The PDK used here is IHP SG13G2 with a modified .lib file: the timing, capacitance and power values were changed, while the .lef, .gds and wire RC files are unchanged. All results below are for the modified .lib, and differ from what the original PDK gives.

File: src/rtl/i2s_sum_deserializer_if.sv
// Parallel output side of the serial sum deserializer.
// The producer drives the head word; the consumer drives out_ready.
`timescale 1ns/1ps
interface i2s_sum_deserializer_if #(
    parameter int WIDTH = 24
);
    logic [WIDTH-1:0] out_data;
    logic             out_chan;
    logic             out_valid;
    logic             out_ready;

    modport master (
        output out_data,
        output out_chan,
        output out_valid,
        input  out_ready
    );

    modport slave (
        input  out_data,
        input  out_chan,
        input  out_valid,
        output out_ready
    );
endinterface

File: src/rtl/i2s_sum_deserializer.sv
// Oversampling deserializer for the LSB-first two-channel sum stream.
// Rebuilds each word, tags it with its channel and queues it in a FIFO.
`timescale 1ns/1ps
module i2s_sum_deserializer #(
    parameter int WIDTH = 24,
    parameter int DEPTH = 4
) (
    input  logic                       clk,
    input  logic                       reset,
    input  logic                       sck,
    input  logic                       ws,
    input  logic                       sd,
    i2s_sum_deserializer_if.master     out,
    output logic                       overflow,
    output logic                       short_err,
    output logic [$clog2(DEPTH):0]     level
);
    localparam int AW = $clog2(DEPTH);
    localparam int CW = $clog2(WIDTH + 1);
    localparam logic [CW-1:0] LAST = CW'(WIDTH - 1);

    typedef enum logic [1:0] {
        S_ARM,
        S_CAP,
        S_DONE
    } state_t;

    logic [2:0] sck_sync;
    logic [1:0] ws_sync;
    logic [1:0] sd_sync;
    logic       tick;
    logic       ws_s;
    logic       sd_s;

    always_ff @(posedge clk) begin
        if (reset) begin
            sck_sync <= '0;
            ws_sync  <= '0;
            sd_sync  <= '0;
        end else begin
            sck_sync <= {sck_sync[1:0], sck};
            ws_sync  <= {ws_sync[0], ws};
            sd_sync  <= {sd_sync[0], sd};
        end
    end

    assign tick = sck_sync[1] & ~sck_sync[2];
    assign ws_s = ws_sync[1];
    assign sd_s = sd_sync[1];

    state_t           state_q, state_d;
    logic [CW-1:0]    bitcnt_q, bitcnt_d;
    logic [WIDTH-1:0] shift_q, shift_d;
    logic             chan_q, chan_d;
    logic             ws_prev_q, ws_prev_d;
    logic             push_q, push_d;
    logic [WIDTH:0]   push_word_q, push_word_d;
    logic             short_q, short_d;
    logic             boundary;

    always_ff @(posedge clk) begin
        if (reset) begin
            state_q     <= S_ARM;
            bitcnt_q    <= '0;
            shift_q     <= '0;
            chan_q      <= 1'b0;
            ws_prev_q   <= 1'b0;
            push_q      <= 1'b0;
            push_word_q <= '0;
            short_q     <= 1'b0;
        end else begin
            state_q     <= state_d;
            bitcnt_q    <= bitcnt_d;
            shift_q     <= shift_d;
            chan_q      <= chan_d;
            ws_prev_q   <= ws_prev_d;
            push_q      <= push_d;
            push_word_q <= push_word_d;
            short_q     <= short_d;
        end
    end

    assign boundary = ws_s ^ ws_prev_q;

    always_comb begin
        state_d     = state_q;
        bitcnt_d    = bitcnt_q;
        shift_d     = shift_q;
        chan_d      = chan_q;
        ws_prev_d   = ws_prev_q;
        push_d      = 1'b0;
        push_word_d = push_word_q;
        short_d     = 1'b0;
        if (tick) begin
            ws_prev_d = ws_s;
            if (boundary) begin
                // The boundary slot itself carries no data bit.
                if (state_q == S_CAP && bitcnt_q != '0)
                    short_d = 1'b1;
                bitcnt_d = '0;
                chan_d   = ws_s;
                state_d  = S_CAP;
            end else begin
                unique case (state_q)
                    S_CAP: begin
                        // LSB first: after WIDTH shifts bit 0 lands at [0].
                        shift_d  = {sd_s, shift_q[WIDTH-1:1]};
                        bitcnt_d = bitcnt_q + CW'(1);
                        if (bitcnt_q == LAST) begin
                            push_d      = 1'b1;
                            push_word_d = {chan_q, shift_d};
                            state_d     = S_DONE;
                        end
                    end
                    S_ARM, S_DONE: ;
                    default: state_d = S_ARM;
                endcase
            end
        end
    end

    assign short_err = short_q;

    logic [WIDTH:0] mem [DEPTH];
    logic [AW:0]    wr_ptr;
    logic [AW:0]    rd_ptr;
    logic           full;
    logic           empty;
    logic           pop;
    logic           wr_en;

    assign full  = (wr_ptr[AW] != rd_ptr[AW]) &&
                   (wr_ptr[AW-1:0] == rd_ptr[AW-1:0]);
    assign empty = (wr_ptr == rd_ptr);
    assign pop   = out.out_valid & out.out_ready;
    assign wr_en = push_q & (~full | pop);

    always_ff @(posedge clk) begin
        if (reset) begin
            wr_ptr   <= '0;
            rd_ptr   <= '0;
            overflow <= 1'b0;
            for (int i = 0; i < DEPTH; i++)
                mem[i] <= '0;
        end else begin
            if (wr_en) begin
                mem[wr_ptr[AW-1:0]] <= push_word_q;
                wr_ptr <= wr_ptr + 1'b1;
            end
            if (pop)
                rd_ptr <= rd_ptr + 1'b1;
            if (push_q & full & ~pop)
                overflow <= 1'b1;
        end
    end

    assign out.out_valid = ~empty;
    assign out.out_data  = mem[rd_ptr[AW-1:0]][WIDTH-1:0];
    assign out.out_chan  = mem[rd_ptr[AW-1:0]][WIDTH];
    assign level         = wr_ptr - rd_ptr;
endmodule
File: src/flat_wrapper.sv
// flat-port wrapper written by rule: the top's interface ports become plain ports
module i2s_sum_deserializer_flat 
#(
    parameter int WIDTH = 24,
    parameter int DEPTH = 4
)
  (clk, reset, sck, ws, sd, overflow, short_err, level, out_out_data, out_out_chan, out_out_valid, out_out_ready);
  i2s_sum_deserializer_if #(.WIDTH(WIDTH)) out_i ();
  input  logic clk;
  input  logic reset;
  input  logic sck;
  input  logic ws;
  input  logic sd;
  output logic overflow;
  output logic short_err;
  output logic [$clog2(DEPTH):0] level;
  output wire logic [$bits(out_i.out_data)-1:0] out_out_data;
  output wire logic [$bits(out_i.out_chan)-1:0] out_out_chan;
  output wire logic [$bits(out_i.out_valid)-1:0] out_out_valid;
  input wire logic [$bits(out_i.out_ready)-1:0] out_out_ready;
  assign out_out_data = out_i.out_data;
  assign out_out_chan = out_i.out_chan;
  assign out_out_valid = out_i.out_valid;
  assign out_i.out_ready = out_out_ready;
  i2s_sum_deserializer #(.WIDTH(WIDTH), .DEPTH(DEPTH)) u_core (.clk(clk), .reset(reset), .sck(sck), .ws(ws), .sd(sd), .out(out_i), .overflow(overflow), .short_err(short_err), .level(level));
endmodule
File: config.mk
export PLATFORM = ihp-sg13g2
export DESIGN_NAME = i2s_sum_deserializer_flat
export DESIGN_NICKNAME = d
export VERILOG_FILES = /design/src/rtl/i2s_sum_deserializer_if.sv /design/src/rtl/i2s_sum_deserializer.sv /design/src/flat_wrapper.sv
export SDC_FILE = /design/constraint.sdc
export NUM_CORES = 1
export LEC_CHECK = 0
export BUFFER_PORTS_ARGS = -buffer_cell sg13g2_buf_2
export CAP_MARGIN = 10
export CORE_ASPECT_RATIO = 1.1
export CORE_MARGIN = 18
export CORE_UTILIZATION = 55
export DETAILED_ROUTE_END_ITERATION = 8
export LIB_FILES = /design/modified/sg13g2_stdcell_typ_1p20V_25C.lib
export PLACE_DENSITY = 0.71
export REMOVE_ABC_BUFFERS = 1
export SYNTH_ARGS = -nofsm -noshare
export SYNTH_HDL_FRONTEND = slang
export SYNTH_SLANG_ARGS = --single-unit
File: constraint.sdc
create_clock -name clk -period 1.8 [get_ports clk]
set_input_delay 0.27 -clock clk [delete_from_list [all_inputs] [get_ports clk]]
set_output_delay 0.27 -clock clk [all_outputs]
set_load 0.02 [all_outputs]
File: ihp-sg13g2_excerpts/config.mk
# From ihp-sg13g2/config.mk (excerpt)
# A value set with ?= is a default, which the design's own settings replace.
export DONT_USE_CELLS += \
sg13g2_lgcp_1 \
sg13g2_sighold \
sg13g2_slgcp_1 \
sg13g2_dfrbp_2
export CORE_MARGIN ?= 17.5
export PLACE_DENSITY ?= 0.65
export MIN_ROUTING_LAYER    ?= Metal2
export MAX_ROUTING_LAYER    ?= Metal5
File: ihp-sg13g2_excerpts/tech.lef
# From ihp-sg13g2/lef/sg13g2_tech.lef (excerpt)
LAYER Metal2
  TYPE ROUTING ;
  DIRECTION VERTICAL ;
  PITCH 0.48 ;
  WIDTH 0.20 ;
END Metal2
LAYER Metal3
  TYPE ROUTING ;
  DIRECTION HORIZONTAL ;
  PITCH 0.42 ;
  WIDTH 0.20 ;
END Metal3
LAYER Metal4
  TYPE ROUTING ;
  DIRECTION VERTICAL ;
  PITCH 0.48 ;
  WIDTH 0.20 ;
END Metal4
LAYER Metal5
  TYPE ROUTING ;
  DIRECTION HORIZONTAL ;
  PITCH 0.42 ;
  WIDTH 0.20 ;
END Metal5
# From ihp-sg13g2/lef/sg13g2_stdcell.lef (excerpt)
SITE CoreSite
  CLASS CORE ;
  SIZE 0.48 BY 3.78 ;
END CoreSite
File: ihp-sg13g2_excerpts/setRC.tcl
# From ihp-sg13g2/setRC.tcl (excerpt)
# Resistance in kohm and capacitance in pF, per um of wire. Final timing uses extracted values instead.
set_layer_rc -layer Metal2 -resistance 2.53519E-03 -capacitance 1.69121E-04
set_layer_rc -layer Metal3 -resistance 1.54329E-03 -capacitance 1.82832E-04
set_layer_rc -layer Metal4 -resistance 6.31424E-04 -capacitance 1.66454E-04
set_layer_rc -layer Metal5 -resistance 6.84051E-04 -capacitance 8.57431E-05
set_wire_rc -signal -resistance 2.07259E-03 -capacitance 1.73072E-04
set_wire_rc -clock -resistance 2.48603E-03 -capacitance 1.44812E-04
File: ihp-sg13g2_excerpts/modified/cells.lib
/* modified .lib (not the original values) */
/* An excerpt, not the whole library; the values are the modified ones that the flow read. Cells:
   for some kinds of gate, the type with the most total area after synthesis of the first run. It
   also covers part of the worst setup path after layout of the first run. Delay tables are given
   for some arcs of that path, cut to the rows and columns near its slews and loads. Of an arc's
   conditions, only those that set its delay on the path are kept. The other tables are samples, cut
   to their first index points. Other cells, attributes and tables are omitted. */
/* /design/modified/sg13g2_stdcell_typ_1p20V_25C.lib (modified) */
library (sg13g2_stdcell_typ_1p20V_25C) {
  delay_model : table_lookup;
  capacitive_load_unit (1,pf);
  leakage_power_unit : "1pW";
  time_unit : "1ns";
  voltage_unit : "1V";
  nom_voltage : 1.2;
  power_lut_template (POWER_7x7ds1) {
    variable_1 : input_transition_time;
    variable_2 : total_output_net_capacitance;
  }
  lu_table_template (TIMING_DELAY_7x7ds1) {
    variable_1 : input_net_transition;
    variable_2 : total_output_net_capacitance;
  }
  power_lut_template (passive_POWER_7x1ds1) {
    variable_1 : input_transition_time;
  }
  cell (sg13g2_a21oi_1) {
    area : 9.072;
    cell_leakage_power : 75.5548;
    pin (Y) {
      direction : "output";
      function : "!((A1*A2)+B1)";
      timing () {
        related_pin : "A1";
        timing_sense : negative_unate;
        timing_type : combinational;
        cell_rise (TIMING_DELAY_7x7ds1) {
          index_1 ("0.0186, 0.0966, 0.174");
          index_2 ("0.001, 0.0234");
          values ( \
            "0.0417501, 0.159046", \
            "0.0646565, 0.187934", \
            "0.0771956, 0.212222" \
          );
        }
      }
    }
    pin (A1) {
      direction : "input";
      capacitance : 0.00310434;
    }
    pin (A2) {
      direction : "input";
      capacitance : 0.00314097;
    }
    pin (B1) {
      direction : "input";
      capacitance : 0.00296464;
    }
  }
  cell (sg13g2_and2_1) {
    area : 9.072;
    cell_leakage_power : 93.5748;
    pin (X) {
      direction : "output";
      function : "(A*B)";
      timing () {
        related_pin : "A";
        timing_sense : positive_unate;
        timing_type : combinational;
        cell_rise (TIMING_DELAY_7x7ds1) {
          index_1 ("0.0186, 0.0966, 0.174");
          index_2 ("0.001, 0.0234, 0.039");
          values ( \
            "0.0868497, 0.176957, 0.234208", \
            "0.129018, 0.220401, 0.277552", \
            "0.15669, 0.249155, 0.306603" \
          );
        }
      }
    }
    pin (A) {
      direction : "input";
      capacitance : 0.00195777;
    }
    pin (B) {
      direction : "input";
      capacitance : 0.00195281;
    }
  }
  cell (sg13g2_buf_1) {
    area : 7.2576;
    cell_leakage_power : 58.468;
    pin (X) {
      direction : "output";
      function : "A";
    }
    pin (A) {
      direction : "input";
      capacitance : 0.00196915;
    }
  }
  cell (sg13g2_buf_2) {
    area : 9.072;
    pin (X) {
      direction : "output";
      function : "A";
      timing () {
        related_pin : "A";
        timing_sense : positive_unate;
        timing_type : combinational;
        cell_rise (TIMING_DELAY_7x7ds1) {
          index_1 ("0.0186, 0.0966, 0.174");
          index_2 ("0.0468, 0.078, 0.1296");
          values ( \
            "0.122416, 0.164868, 0.23466", \
            "0.159781, 0.202187, 0.271931", \
            "0.184716, 0.227187, 0.297017" \
          );
        }
      }
    }
    pin (A) {
      direction : "input";
      capacitance : 0.00227876;
    }
  }
  cell (sg13g2_buf_4) {
    area : 14.5152;
    pin (X) {
      direction : "output";
      function : "A";
      timing () {
        related_pin : "A";
        timing_sense : positive_unate;
        timing_type : combinational;
        cell_rise (TIMING_DELAY_7x7ds1) {
          index_1 ("0.0966, 0.174");
          index_2 ("0.001, 0.0936, 0.156");
          values ( \
            "0.109185, 0.183673, 0.226153", \
            "0.137807, 0.214694, 0.257009" \
          );
        }
      }
    }
    pin (A) {
      direction : "input";
      capacitance : 0.00322087;
    }
  }
  cell (sg13g2_dfrbpq_1) {
    area : 48.9888;
    cell_leakage_power : 387.992;
    pin (Q) {
      direction : "output";
      function : "IQ";
      timing () {
        related_pin : "CLK";
        timing_sense : non_unate;
        timing_type : rising_edge;
        cell_rise (TIMING_DELAY_7x7ds1) {
          index_1 ("0.0186, 0.0966");
          index_2 ("0.0234, 0.039, 0.0648");
          values ( \
            "0.241496, 0.28871, 0.367049", \
            "0.283075, 0.330416, 0.408364" \
          );
        }
      }
    }
    pin (CLK) {
      direction : "input";
      capacitance : 0.00249271;
      internal_power () {
        rise_power (passive_POWER_7x1ds1) {
          index_1 ("0.0186, 0.0966, 0.174");
          values ( \
            "0.0114887, 0.0110869, 0.0111144" \
          );
        }
      }
    }
    pin (D) {
      direction : "input";
      capacitance : 0.00127766;
    }
    pin (RESET_B) {
      direction : "input";
      capacitance : 0.00457799;
    }
    ff (IQ,IQN) {
      clear : "RESET_B'";
      clocked_on : "CLK";
      next_state : "D";
    }
  }
  cell (sg13g2_inv_1) {
    area : 5.4432;
    cell_leakage_power : 30.2415;
    pin (Y) {
      direction : "output";
      function : "!(A)";
      timing () {
        related_pin : "A";
        timing_sense : negative_unate;
        timing_type : combinational;
        cell_rise (TIMING_DELAY_7x7ds1) {
          index_1 ("0.0186, 0.0966, 0.174");
          index_2 ("0.001, 0.0234, 0.039");
          values ( \
            "0.0357826, 0.147721, 0.222958", \
            "0.0693101, 0.221639, 0.299875", \
            "0.0860592, 0.280192, 0.367552" \
          );
        }
      }
    }
    pin (A) {
      direction : "input";
      capacitance : 0.0030395;
    }
  }
  cell (sg13g2_mux2_1) {
    area : 18.144;
    cell_leakage_power : 145.34;
    pin (X) {
      direction : "output";
      function : "(!S*A0)+(S*A1)";
      timing () {
        related_pin : "S";
        timing_sense : negative_unate;
        timing_type : combinational;
        when : "(A0 * !A1)";
        cell_fall (TIMING_DELAY_7x7ds1) {
          index_1 ("0.0186, 0.0966");
          index_2 ("0.001, 0.0234");
          values ( \
            "0.182961, 0.270183", \
            "0.227029, 0.314156" \
          );
        }
      }
      internal_power () {
        related_pin : "S";
        rise_power (POWER_7x7ds1) {
          index_1 ("0.0186, 0.0966");
          index_2 ("0.001, 0.0234, 0.039");
          values ( \
            "0.00580913, 0.00605272, 0.00607032", \
            "0.00575068, 0.00598191, 0.00601928" \
          );
        }
      }
    }
    pin (A0) {
      direction : "input";
      capacitance : 0.00283616;
    }
    pin (A1) {
      direction : "input";
      capacitance : 0.0029423;
    }
    pin (S) {
      direction : "input";
      capacitance : 0.00515132;
    }
  }
  cell (sg13g2_nand2_1) {
    area : 7.2576;
    cell_leakage_power : 70.6837;
    pin (Y) {
      direction : "output";
      function : "!(A*B)";
      timing () {
        related_pin : "A";
        timing_sense : negative_unate;
        timing_type : combinational;
        cell_rise (TIMING_DELAY_7x7ds1) {
          index_1 ("0.0186, 0.0966, 0.174");
          index_2 ("0.001, 0.0234, 0.039");
          values ( \
            "0.025217, 0.0964149, 0.144407", \
            "0.0485132, 0.143759, 0.193463", \
            "0.060139, 0.181272, 0.236912" \
          );
        }
      }
    }
    pin (A) {
      direction : "input";
      capacitance : 0.00274163;
    }
    pin (B) {
      direction : "input";
      capacitance : 0.00282921;
    }
  }
  cell (sg13g2_nor2b_1) {
    area : 9.072;
    cell_leakage_power : 59.9187;
    pin (Y) {
      direction : "output";
      function : "!(A+!B_N)";
      internal_power () {
        related_pin : "B_N";
        rise_power (POWER_7x7ds1) {
          index_1 ("0.0186, 0.0966, 0.174");
          index_2 ("0.001, 0.0234");
          values ( \
            "0.00340536, 0.0035359", \
            "0.0033276, 0.00349469", \
            "0.00330157, 0.00345504" \
          );
        }
      }
    }
    pin (A) {
      direction : "input";
      capacitance : 0.0026896;
    }
    pin (B_N) {
      direction : "input";
      capacitance : 0.00208466;
    }
  }
  cell (sg13g2_nor4_2) {
    area : 21.7728;
    pin (Y) {
      direction : "output";
      function : "!(A+B+C+D)";
      timing () {
        related_pin : "B";
        timing_sense : negative_unate;
        timing_type : combinational;
        cell_rise (TIMING_DELAY_7x7ds1) {
          index_1 ("0.0186, 0.0966, 0.174, 0.3294");
          index_2 ("0.001, 0.0468");
          values ( \
            "0.162795, 0.58325", \
            "0.201611, 0.624099", \
            "0.226875, 0.656587", \
            "0.261684, 0.718193" \
          );
        }
      }
    }
    pin (A) {
      direction : "input";
      capacitance : 0.00529817;
    }
    pin (B) {
      direction : "input";
      capacitance : 0.00525979;
    }
    pin (C) {
      direction : "input";
      capacitance : 0.0052183;
    }
    pin (D) {
      direction : "input";
      capacitance : 0.00509125;
    }
  }
  cell (sg13g2_o21ai_1) {
    area : 9.072;
    cell_leakage_power : 70.9184;
    pin (Y) {
      direction : "output";
      function : "!((A1+A2)*B1)";
      timing () {
        related_pin : "A1";
        timing_sense : negative_unate;
        timing_type : combinational;
        cell_rise (TIMING_DELAY_7x7ds1) {
          index_1 ("0.0186, 0.0966, 0.174");
          index_2 ("0.001, 0.0234");
          values ( \
            "0.082215, 0.275061", \
            "0.117278, 0.314919", \
            "0.140077, 0.349031" \
          );
        }
      }
    }
    pin (A1) {
      direction : "input";
      capacitance : 0.0034727;
    }
    pin (A2) {
      direction : "input";
      capacitance : 0.00344082;
    }
    pin (B1) {
      direction : "input";
      capacitance : 0.00330592;
    }
  }
  cell (sg13g2_or4_1) {
    area : 14.5152;
    cell_leakage_power : 83.153;
    pin (X) {
      direction : "output";
      function : "(A+B+C+D)";
      timing () {
        related_pin : "D";
        timing_sense : positive_unate;
        timing_type : combinational;
        cell_rise (TIMING_DELAY_7x7ds1) {
          index_1 ("0.174, 0.3294");
          index_2 ("0.001, 0.0234");
          values ( \
            "0.158026, 0.250155", \
            "0.202158, 0.298687" \
          );
        }
      }
    }
    pin (A) {
      direction : "input";
      capacitance : 0.00232906;
    }
    pin (B) {
      direction : "input";
      capacitance : 0.00224744;
    }
    pin (C) {
      direction : "input";
      capacitance : 0.00221795;
    }
    pin (D) {
      direction : "input";
      capacitance : 0.00214406;
    }
  }
  cell (sg13g2_tiehi) {
    area : 7.2576;
    cell_leakage_power : 24.3878;
    pin (L_HI) {
      direction : "output";
      function : "1";
    }
  }
  cell (sg13g2_xnor2_1) {
    area : 14.5152;
    cell_leakage_power : 103.227;
    pin (Y) {
      direction : "output";
      function : "!(A^B)";
    }
    pin (A) {
      direction : "input";
      capacitance : 0.00590288;
    }
    pin (B) {
      direction : "input";
      capacitance : 0.00534273;
    }
  }
  cell (sg13g2_xor2_1) {
    area : 14.5152;
    pin (X) {
      direction : "output";
      function : "(A^B)";
      timing () {
        related_pin : "A";
        timing_sense : non_unate;
        timing_type : combinational;
        cell_fall (TIMING_DELAY_7x7ds1) {
          index_1 ("0.0966, 0.174, 0.3294");
          index_2 ("0.001, 0.0234");
          values ( \
            "0.0864993, 0.208106", \
            "0.108947, 0.246229", \
            "0.140183, 0.309165" \
          );
        }
      }
    }
    pin (A) {
      direction : "input";
      capacitance : 0.00603253;
    }
    pin (B) {
      direction : "input";
      capacitance : 0.00539239;
    }
  }
}
# results with the modified .lib
# Use of the excerpt's cells after synthesis of the first run
synth_cells_by_type:
  columns: ["cell", "n", "total_area_um2"]
  rows:
  - ["dfrbpq_1", 175, 8573.0]
  - ["mux2_1", 94, 1705.5]
  - ["nor2b_1", 126, 1143.1]
  - ["nand2_1", 57, 413.7]
  - ["o21ai_1", 45, 408.2]
  - ["buf_1", 49, 355.6]
  - ["a21oi_1", 39, 353.8]
  - ["inv_1", 42, 228.6]
  - ["xnor2_1", 5, 72.6]
  - ["buf_4", 4, 58.1]
  - ["or4_1", 2, 29.0]
  - ["xor2_1", 2, 29.0]
  - ["and2_1", 3, 27.2]
  - ["nor4_2", 1, 21.8]
  - ["buf_2", 2, 18.1]
  - ["tiehi", 1, 7.3]
  - ["types not in the excerpt (16)", 112, 1983.1]
  - ["total", 759, 15427.8]

# Worst setup path after layout of the first run, arc by arc
# Loads are pin plus wire capacitance. Wire resistance can move a delay away from a plain table lookup.
layout_launch:
  kind: "flip-flop to flip-flop"
  launch_clock_arrival_ns: 0.3399
layout_arcs:
  columns: ["cell", "pins", "edge_in_out", "input_wire_delay_ns", "input_transition_ns", "load_cap_pF", "arc_delay_ns", "t_out_ns"]
  rows:
  - ["dfrbpq_1", "CLK -> Q", "rise -> rise", 0.0000, 0.0277, 0.0322, 0.2726, 0.6125]
  - ["xor2_1", "A -> X", "rise -> fall", 0.0007, 0.1484, 0.0093, 0.1502, 0.7634]
  - ["nor4_2", "B -> Y", "fall -> rise", 0.0000, 0.1006, 0.0188, 0.3672, 1.1307]
  - ["or4_1", "D -> X", "rise -> rise", 0.0002, 0.3246, 0.0071, 0.2270, 1.3578]
  - ["buf_2", "A -> X", "rise -> rise", 0.0000, 0.0639, 0.0729, 0.1772, 1.5350]
  - ["buf_4", "A -> X", "rise -> rise", 0.0046, 0.1503, 0.0404, 0.1612, 1.7008]
  - ["mux2_1", "S -> X", "rise -> fall", 0.0008, 0.0574, 0.0031, 0.2132, 1.9147]
layout_capture:
  arrival_ns: 1.9148
  required_ns: 2.0081
  slack_ns: 0.0934

# results with the modified .lib
==> flow_summary.ini, run 1 <==
[run_status]
outcome = finished with violations
violations = fanout limit

[flow_run]
maxCapViolCount = 0

[timing]
hold_viol = 0
worstMarginPinSlew_ns = 0.3246
fin_worst_skew_ns = 0.009170
hold_slack_ns = 0.1166
slew_headroom_pct = 87.05
max_freq_mhz = 585.9
setup_ws_ns = 0.09336
rsz0062_at_grt = no
setup_tns_ns = 0
drv_slew = 0
period_share_pct = 94.81
drv_fanout = 1
setup_viol = 0
period_needed_ns = 1.707

[drt]
vias_per_cell = 5.421
dr.pass1.iters = 4
drtAntennaViolNets = 0
dr_total_vias = 5730
post-route-drc-count = 0
wl_per_cell_um = 23.12
wl_um = 24440
drt-initial-drc-count = 251

[floorplanning]
io_pins = 37
die_area_um2 = 41420
die_w_um = 195.7
rows = 46
initial_core_util_pct = 55.68
n_tap_cell = 0
core_area_um2 = 27710
die_h_um = 211.7

[synth]
yosysUniqueCellTypes = 32
synthTopCellsByArea = dfrbpq_1, mux2_1, nor2b_1
synth_compound_area_share_pct = 5.174
ys_seq_elements = 175
syn_avg_cell_area_um2 = 20.33
synth_seq_area_share_pct = 55.57
yosysMostFrequentCell = dfrbpq_1
synth_comb_area_leader = multiplexers
synthXorXnorAreaFrac_pct = 0.6586
ys_warn_count = 1
synth_ff_type = dfrbpq_1
synthMuxAreaShare_pct = 17.23
synth_common_cells = dfrbpq_1, nor2b_1, mux2_1
syn_area_um2 = 15430
synth_top_area_share_pct = 55.57
syn-instance-count = 759
synth_top_area_cell = dfrbpq_1
synth_simple_gate_area_share_pct = 15.05

[final_layout]
fin_nets = 1050
drive_gt1_share_pct = 11.64
n_antenna_cell = 0
area.growth.synth_to_final_pct = 20.72
instances_no_fill = 1057
fill_cells = 1260
seq_area_um2 = 8573
multi_input_area_um2 = 5891
fin_util_pct = 67.21

[setup_path]
arrival_ns = 1.91
reg2reg_from = u_core.wr_ptr[1]$_SDFFE_PP0P_
rrSetupSlack_ns = 0.09
startpoint_type = flip-flop
crit_type = reg -> reg
critPathRequiredTime_ns = 2.01
worst_r2r_endpoint = u_core.mem[2][4]$_SDFFCE_PN0P_
reg2reg_depth = 6
worstPathMaxFanout = 8
end_kind = flip-flop

[place]
place_inst = 993
portBuffers = 36
dpl.hpwl_um = 17660
routabilityCongestion = 0.4649
place_ws_ns = 0.08273

[grt]
overflow = 0
grt_usage_pct = 8.050
grt_first_pass_wirelength_um = 38740
antenna_found_initial = 0
grt_max_degree = 17
grt_pass1_vias = 5957

[clock_tree]
cts_tree = built
clk_pin_slew_ns = 0.03
cts_buffer_depth = 3
clock_sinks = 175
cts-root-buf = buf_8
htreeDepth = 5
insertion_delay_ns = 0.35
numCtsBuffers = 49

[pwr]
sw_frac_of_total_pct = 13.33
p_seq_share_pct = 58.9
peakVddDrop_mv = 7.353
pwr-share-clk_pct = 39.9
p_int_w = 0.008072
leakagePower_nw = 334.0
powerDensity_nw_per_um2 = 500.1
combPwrFrac_pct = 1.2
p_switching_w = 0.001242

[min_path]
holdPathEnd = u_core.sck_sync[0]$_SDFF_PP0_
holdCritStartpoint = sck
hold_path.class = in -> reg
hold_path_depth = 2
[routing by layer]
| metal | up-vias | share of wire [%] | global-route usage [%] | routed length [um] |
|---|---|---|---|---|
| Metal1 | 3139 | - | - | - |
| Metal2 | 2480 | 55 | 21.24 | 13530 |
| Metal3 | 111 | 42 | 11.99 | 10230 |
| Metal5 | - | 0 | 0 | 0 |
| Metal4 | 0 | 2.8 | 0.08602 | 675 |
[area by class of cell]
cell class | instances | area share [%]
Timing Repair Buffer | 124 | 5.446
Sequential cell | 175 | 46.03
Tie cell | 175 | 6.819
Clock buffer | 64 | 8.807
Multi-Input combinational cell | 476 | 31.63
Inverter | 43 | 1.266
[sequential cells by signal (all words and copies together), names as in the netlist, 2 cells and up, named ones only]
| register | flops |
|---|---|
| u_core.bitcnt_q | 5 |
| u_core.mem | 100 |
| u_core.push_word_q | 25 |
| u_core.rd_ptr | 3 |
| u_core.sck_sync | 3 |
| u_core.sd_sync | 2 |
| u_core.shift_q | 23 |
| u_core.state_q | 2 |
| u_core.wr_ptr | 3 |
| u_core.ws_sync | 2 |
[how the worst max path moves through the flow]
stage | start | end | cells past startpoint
2_1_floorplan | u_core.sck_sync[1]$_SDFF_PP0_ | u_core.push_word_q[0]$_SDFFE_PP0P_ | 4
3_3_place_gp | u_core.wr_ptr[1]$_SDFFE_PP0P_ | u_core.mem[0][8]$_SDFFCE_PN0P_ | 6
3_5_place_dp | u_core.wr_ptr[1]$_SDFFE_PP0P_ | u_core.mem[0][3]$_SDFFCE_PN0P_ | 6
4_1_cts | flip-flop | out_out_data[17] | 4
5_1_grt | u_core.wr_ptr[1]$_SDFFE_PP0P_ | u_core.mem[1][22]$_SDFFCE_PN0P_ | 7
6_report | u_core.wr_ptr[1]$_SDFFE_PP0P_ | u_core.mem[2][4]$_SDFFCE_PN0P_ | 6
[timing repair]
action,in CTS,in global routing
endpoints found under the setup margin,0,15
hold buffers,0,0
setup buffers,0,0
hold endpoints to repair,0,0
gates resized for setup,0,6
[per-stage QoR]
step / power, W / cell area (um^2)
finish: 0.009314 / 18620
global route: 0.009543 / 18620
CTS: 0.009352 / 18590
detailed placement: 0.005640 / 16950
global placement: 0.005639 / 16950
floorplan: 0.005583 / 15960
[critical path, cell delays in order (launching register included)]
cell      delay [ns]
dfrbpq_1        0.27
xor2_1          0.15
nor4_2          0.37
or4_1           0.23
buf_2           0.18
buf_4           0.16
mux2_1          0.21
[power by group through the flow]
stage          clock (W)  combinational (W)  sequential [W]
4_1_cts          0.00376           0.000106         0.00549
6_report         0.00371           0.000112         0.00549
5_1_grt          0.00393           0.000130         0.00549
3_5_place_dp           0           0.000105         0.00553
2_1_floorplan          0          0.0000486         0.00553
3_3_place_gp           0           0.000105         0.00553
[logic make-up after synthesis]
logic type / after synthesis
muxes: 119
buffers and inverters: 107
DFF: 175
other: 1
and+or+nand+nor: 263
AOI/OAI and AO/OA: 87
xor gates and xnor gates: 7
[layout by cell type, fill, tap and decap left out]
cell,count
a21o_1,2
a21oi_1,39
a22oi_1,1
and2_1,3
and3_1,2
buf_1,70
buf_16,16
buf_2,66
buf_4,3
buf_8,33
dfrbpq_1,175
inv_1,42
inv_2,1
mux2_1,94
mux4_1,25
nand2_1,57
nand2b_1,4
nand3_1,42
nand3b_1,3
nand4_1,3
nor2_1,12
nor2_2,1
nor2b_1,126
nor3_1,3
nor3_2,1
nor4_1,2
nor4_2,2
o21ai_1,45
or4_1,2
tiehi,175
xnor2_1,5
xor2_1,2
Note: power is estimated with default switching activity, not from simulation.
==> inputs of run 2 (changes only) <==
--- a/config.mk
+++ b/config.mk
@@ -12,6 +12,7 @@
 export CORE_UTILIZATION = 55
 export DETAILED_ROUTE_END_ITERATION = 8
 export LIB_FILES = /design/modified/sg13g2_stdcell_typ_1p20V_25C.lib
+export MAX_ROUTING_LAYER = Metal4
 export PLACE_DENSITY = 0.71
 export REMOVE_ABC_BUFFERS = 1
 export SYNTH_ARGS = -nofsm -noshare
# results with the modified .lib
==> run 2 against run 1 <==
  * The flow still finishes with violations (fanout limit)
  * Die area is the same
  * Clock skew is 0.014 ns higher
  * Largest power group unchanged
  * Count of clock-buffer cells in the layout unchanged
  * Cell count unchanged
==> flow_summary.ini, run 2 (synthesized netlist as in run 1, its figures left out) <==
[final_layout]
multi_input_area_um2 = 5880
fill_cells = 1263
fin_nets = 1050
fin_area_um2 = 18600
regMostFlops = u_core.mem
seq_area_um2 = 8573
largest_reg_flops = 100
fin_util_pct = 67.12
area.growth.synth_to_final_pct = 20.56
n_antenna_cell = 0
reg.largest.list = u_core.mem: 100 flops, u_core.push_word_q: 25 flops, u_core.shift_q: 23 flops
final_cell_mix = dfrbpq_1, tiehi, nor2b_1
drive_gt1_share_pct = 11.35

[clock_tree]
postCtsSetupRepairBufs = 0
clk_pin_slew_ns = 0.03
htreeDepth = 5
cts_buffer_depth = 3
cts-root-buf = buf_8
clock_sinks = 175
numCtsBuffers = 49
insertion_delay_ns = 0.35
cts_tree = built

[drt]
metal4_length_um = 516
drt-initial-drc-count = 274
vias_per_cell = 5.391
wl_per_cell_um = 23.14
routed-wl-metal3_um = 10240
wl_metal2_um = 13700
dr_total_vias = 5698
top_layer_used = Metal4
dr.pass1.iters = 4
drtAntennaViolNets = 0
wl_um = 24460
post-route-drc-count = 0

[timing]
hold_slack_ns = 0.1200
worstMarginPinSlew_ns = 0.3498
setup_viol = 0
period_needed_ns = 1.749
fin_worst_skew_ns = 0.02285
rsz0062_at_grt = no
slew_headroom_pct = 86.05
drv_slew = 0
drv_fanout = 1
hold_viol = 0
max_freq_mhz = 571.7
period_share_pct = 97.17
setup_tns_ns = 0

[pwr]
peakVddDrop_mv = 7.358
p_int_w = 0.008072
combPwrFrac_pct = 1.2
leakagePower_nw = 334.4
powerDensity_nw_per_um2 = 500.8
pwr-share-clk_pct = 39.9
sw_frac_of_total_pct = 13.34
p_switching_w = 0.001243
p_seq_share_pct = 58.9

[grt]
grt_max_degree = 17
overflow = 0
grt_usage_pct = 11.18
grt_first_pass_wirelength_um = 38840
antenna_found_initial = 0
grt_pass1_vias = 5980

[floorplanning]
io_pins = 37
die_area_um2 = 41420
initial_core_util_pct = 55.68
n_tap_cell = 0
core_area_um2 = 27710
rows = 46
die_h_um = 211.7
die_w_um = 195.7

[flow_run]
maxCapViolCount = 0

[run_status]
outcome = finished with violations
violations = fanout limit

[place]
portBuffers = 36
dpl.hpwl_um = 17660
routabilityCongestion = 0.5712
dpl_cell_area_um2 = 16950

[setup_path]
worstPathMaxFanout = 6
end_kind = flip-flop
startpoint_type = flip-flop
critPathRequiredTime_ns = 2.01
crit_type = reg -> reg
arrival_ns = 1.96

[min_path]
hold_path.class = in -> reg
run 2: what timing repair did:
action                                  4_1_cts  5_1_grt
endpoints found under the setup margin        0        3
hold buffers                                  0        0
resized for setup                             0        1
run 2: path summary, 6_finish.rpt:
path | start | to | slack, ns | cells after the start
worst max register to register | u_core.wr_ptr[1]$_SDFFE_PP0P_ | u_core.mem[0][8]$_SDFFCE_PN0P_ | 0.05 | 6
worst min-delay path | sck | u_core.sck_sync[0]$_SDFF_PP0_ | 0.12 | 2
worst min register to register | u_core.shift_q[20]$_SDFFE_PP0P_ | u_core.shift_q[19]$_SDFFE_PP0P_ | 0.31 | 2
worst max-delay path | u_core.wr_ptr[1]$_SDFFE_PP0P_ | u_core.mem[0][8]$_SDFFCE_PN0P_ | 0.05 | 6
run 2: cell type report:
class | instances | area share, %
tie | 175 | 6.829
clock buffer | 64 | 8.819
multi-input combinational | 476 | 31.62
inverter | 43 | 1.268
timing repair buffer | 124 | 5.375
sequential | 175 | 46.09
run 2: routing by layer:
layer / GRT usage, % / up-vias
Metal1: - / 3141
Metal3: 11.81 / 89
Metal2: 21.46 / 2468
Metal5: - / -
Metal4: 0.08602 / 0
run 2: power groups by stage:
stage                     registers, W  logic (W)  clock network (W)
after CTS                      0.00549   0.000106            0.00376
after floorplan                0.00553  0.0000486                  0
after global routing           0.00549   0.000130            0.00393
after detailed placement       0.00553   0.000105                  0
after global placement         0.00553   0.000105                  0
final                          0.00549   0.000112            0.00371
run 2: through the flow:
step                total power (W)  setup slack, ns  std cells
floorplan                  0.005583           -2.842        869
global placement           0.005639           0.1554        993
detailed placement         0.005640          0.08273        993
CTS                        0.009352         0.007922       1057
global route               0.009550         0.006334       1057
finish                     0.009315          0.05097       1057
run 2: worst max-delay path, stage by stage (launching register included):
cell and delay, ns:
dfrbpq_1 0.26, xor2_1 0.20, nor4_2 0.14, nor4_1 0.31
buf_2 0.23, buf_1 0.21, mux2_1 0.27
==> inputs of run 3 (changes only) <==
--- a/config.mk
+++ b/config.mk
@@ -5,7 +5,7 @@
 export SDC_FILE = /design/constraint.sdc
 export NUM_CORES = 1
 export LEC_CHECK = 0
-export BUFFER_PORTS_ARGS = -buffer_cell sg13g2_buf_2
+export BUFFER_PORTS_ARGS = -buffer_cell sg13g2_buf_1
 export CAP_MARGIN = 10
 export CORE_ASPECT_RATIO = 1.1
 export CORE_MARGIN = 18
@@ -13,7 +13,7 @@
 export DETAILED_ROUTE_END_ITERATION = 8
 export LIB_FILES = /design/modified/sg13g2_stdcell_typ_1p20V_25C.lib
 export MAX_ROUTING_LAYER = Metal4
-export PLACE_DENSITY = 0.71
+export PLACE_DENSITY = 0.75
 export REMOVE_ABC_BUFFERS = 1
 export SYNTH_ARGS = -nofsm -noshare
 export SYNTH_HDL_FRONTEND = slang
# results with the modified .lib
==> run 3 against run 2 <==
  * The run still ends with fanout limit unresolved
  * Register-to-register slack is essentially flat
  * Sequential power about the same
  * Core utilization about the same
  * Maximum frequency rose by 0.61%
  * Hold slack improved by 0.0014 ns
  * Die area stayed put
  * Total power down 0.14%
  * Via count grew 2.4%
  * Sequential share of layout area about the same
  * Cell count rose by 0.85%
  * Largest cell class unchanged
  * Largest power group unchanged
==> flow_summary.ini, run 3 (synthesized netlist as in run 1, its figures left out) <==
[final_layout]
reg.largest.list = u_core.mem: 100 flops, u_core.push_word_q: 25 flops, u_core.shift_q: 23 flops
drive_gt1_share_pct = 7.974
n_antenna_cell = 0
final_common_cell = tiehi
final_cell_mix = tiehi, dfrbpq_1, nor2b_1
largest_reg_flops = 100
regMostFlops = u_core.mem
fin_util_pct = 67.16
fin_area_um2 = 18610
fin_nets = 1059
area.growth.synth_to_final_pct = 20.63

[timing]
period_share_pct = 96.58
drv_fanout = 1
fin_worst_skew_ns = 0.004259
hold_slack_ns = 0.1214
period_needed_ns = 1.738
rsz0062_at_grt = yes
drv_slew = 0
setup_ws_ns = 0.06156
hold_viol = 0
max_freq_mhz = 575.2
slew_headroom_pct = 86.18
setup_viol = 0
setup_tns_ns = 0
worstMarginPinSlew_ns = 0.3465

[grt]
grt_pass1_vias = 6171
grt_usage_pct = 11.44
grt_max_degree = 17
antenna_found_initial = 0
grt_first_pass_wirelength_um = 39860
overflow = 0

[clock_tree]
cts_buffer_depth = 3
insertion_delay_ns = 0.34
numCtsBuffers = 49
htreeDepth = 5
cts-root-buf = buf_8
clk_pin_slew_ns = 0.03
clock_sinks = 175
cts_tree = built

[setup_path]
crit_type = reg -> reg
critPathRequiredTime_ns = 2.01
cp_common_cell = buf_1
end_kind = flip-flop
critical-path-slowest-cell = nor4_2
worstPathMaxFanout = 5
slowest_delay_ns = 0.31
cp_cell_sequence = xnor2_1 -> inv_2 -> nor4_2 -> or4_1 -> buf_1 -> buf_1 -> mux2_1
arrival_ns = 1.95
startpoint_type = flip-flop

[run_status]
violations = fanout limit
outcome = finished with violations

[floorplanning]
rows = 46
io_pins = 37
die_w_um = 195.7
initial_core_util_pct = 55.68
die_h_um = 211.7
n_tap_cell = 0
core_area_um2 = 27710
die_area_um2 = 41420

[drt]
dr.pass1.iters = 4
wl_per_cell_um = 23.39
drt-initial-drc-count = 222
dr_total_vias = 5836
post-route-drc-count = 0
wl_um = 24930
drtAntennaViolNets = 0
vias_per_cell = 5.475

[place]
routabilityCongestion = 0.6122
dpl_cell_area_um2 = 16930
dpl.hpwl_um = 18090
place_ws_ns = 0.02091
portBuffers = 36

[pwr]
peakVddDrop_mv = 4.796
powerDensity_nw_per_um2 = 499.9
leakagePower_nw = 330.2

[min_path]
hold_path.class = in -> reg

[flow_run]
maxCapViolCount = 0
-- run 3: cell types whose count changed in the layout (fill, tap and decap cells not counted) --
cell      delta
buf_1       +47
nor4_1       -1
dfrbpq_2     +2
dfrbpq_1     -2
buf_2       -38
nor4_2       +1
-- run 3: critical path, delay by kind of cell (launching register included) --
family	cells	cell delay, ns
simple gates	2	0.55
buf+inv	3	0.45
mux	1	0.26
flops	1	0.20
xor+xnor	1	0.15
-- run 3: power by group --
part           total [W]  switching (W)  internal (W)
sequential       0.00549     0.00000255       0.00549
clock            0.00370        0.00114       0.00256
combinational   0.000112      0.0000936     0.0000187
total            0.00930        0.00123       0.00807
-- run 3: final timing paths --
path         slack (ns)                               to                      startpoint  depth (start not counted)
min reg2reg        0.31   u_core.shift_q[1]$_SDFFE_PP0P_  u_core.shift_q[1]$_SDFFE_PP0P_                          2
max                0.06  u_core.mem[2][12]$_SDFFCE_PN0P_   u_core.wr_ptr[0]$_SDFFE_PP0P_                          7
max reg2reg        0.06  u_core.mem[2][12]$_SDFFCE_PN0P_   u_core.wr_ptr[0]$_SDFFE_PP0P_                          7
min                0.12     u_core.ws_sync[0]$_SDFF_PP0_                              ws                          2
-- run 3: timing repair --
item	CTS	global route
hold buffers	0	0
gates resized for setup	2	5
endpoints found under the hold margin	0	0
setup endpoints to repair	14	37
setup buffers	0	2
pin swaps	0	0
gates cloned	0	0
-- run 3: metrics by stage --
stage / std cells / power [W]
global placement: 1000 / 0.005639
detailed placement: 1000 / 0.005639
global route: 1066 / 0.009529
CTS: 1064 / 0.009339
floorplan: 869 / 0.005583
finish: 1066 / 0.009303
-- run 3: final cells by class --
| class | count | area, um^2 |
|---|---|---|
| Clock buffer | 64 | 1640 |
| Fill cell | 1274 | 9099 |
| Inverter | 43 | 235.9 |
| Multi-Input combinational cell | 476 | 5891 |
| Sequential cell | 175 | 8577 |
| Tie cell | 175 | 1270 |
| Timing Repair Buffer | 133 | 996.1 |
-- run 3: metal layers --
layer / track usage (%) / vias to the layer above / routed length (um)
Metal2: 21.67 / 2591 / 14080
Metal1: - / 3160 / -
Metal5: - / - / 0
Metal4: 0 / 0 / 390
Metal3: 12.38 / 85 / 10460
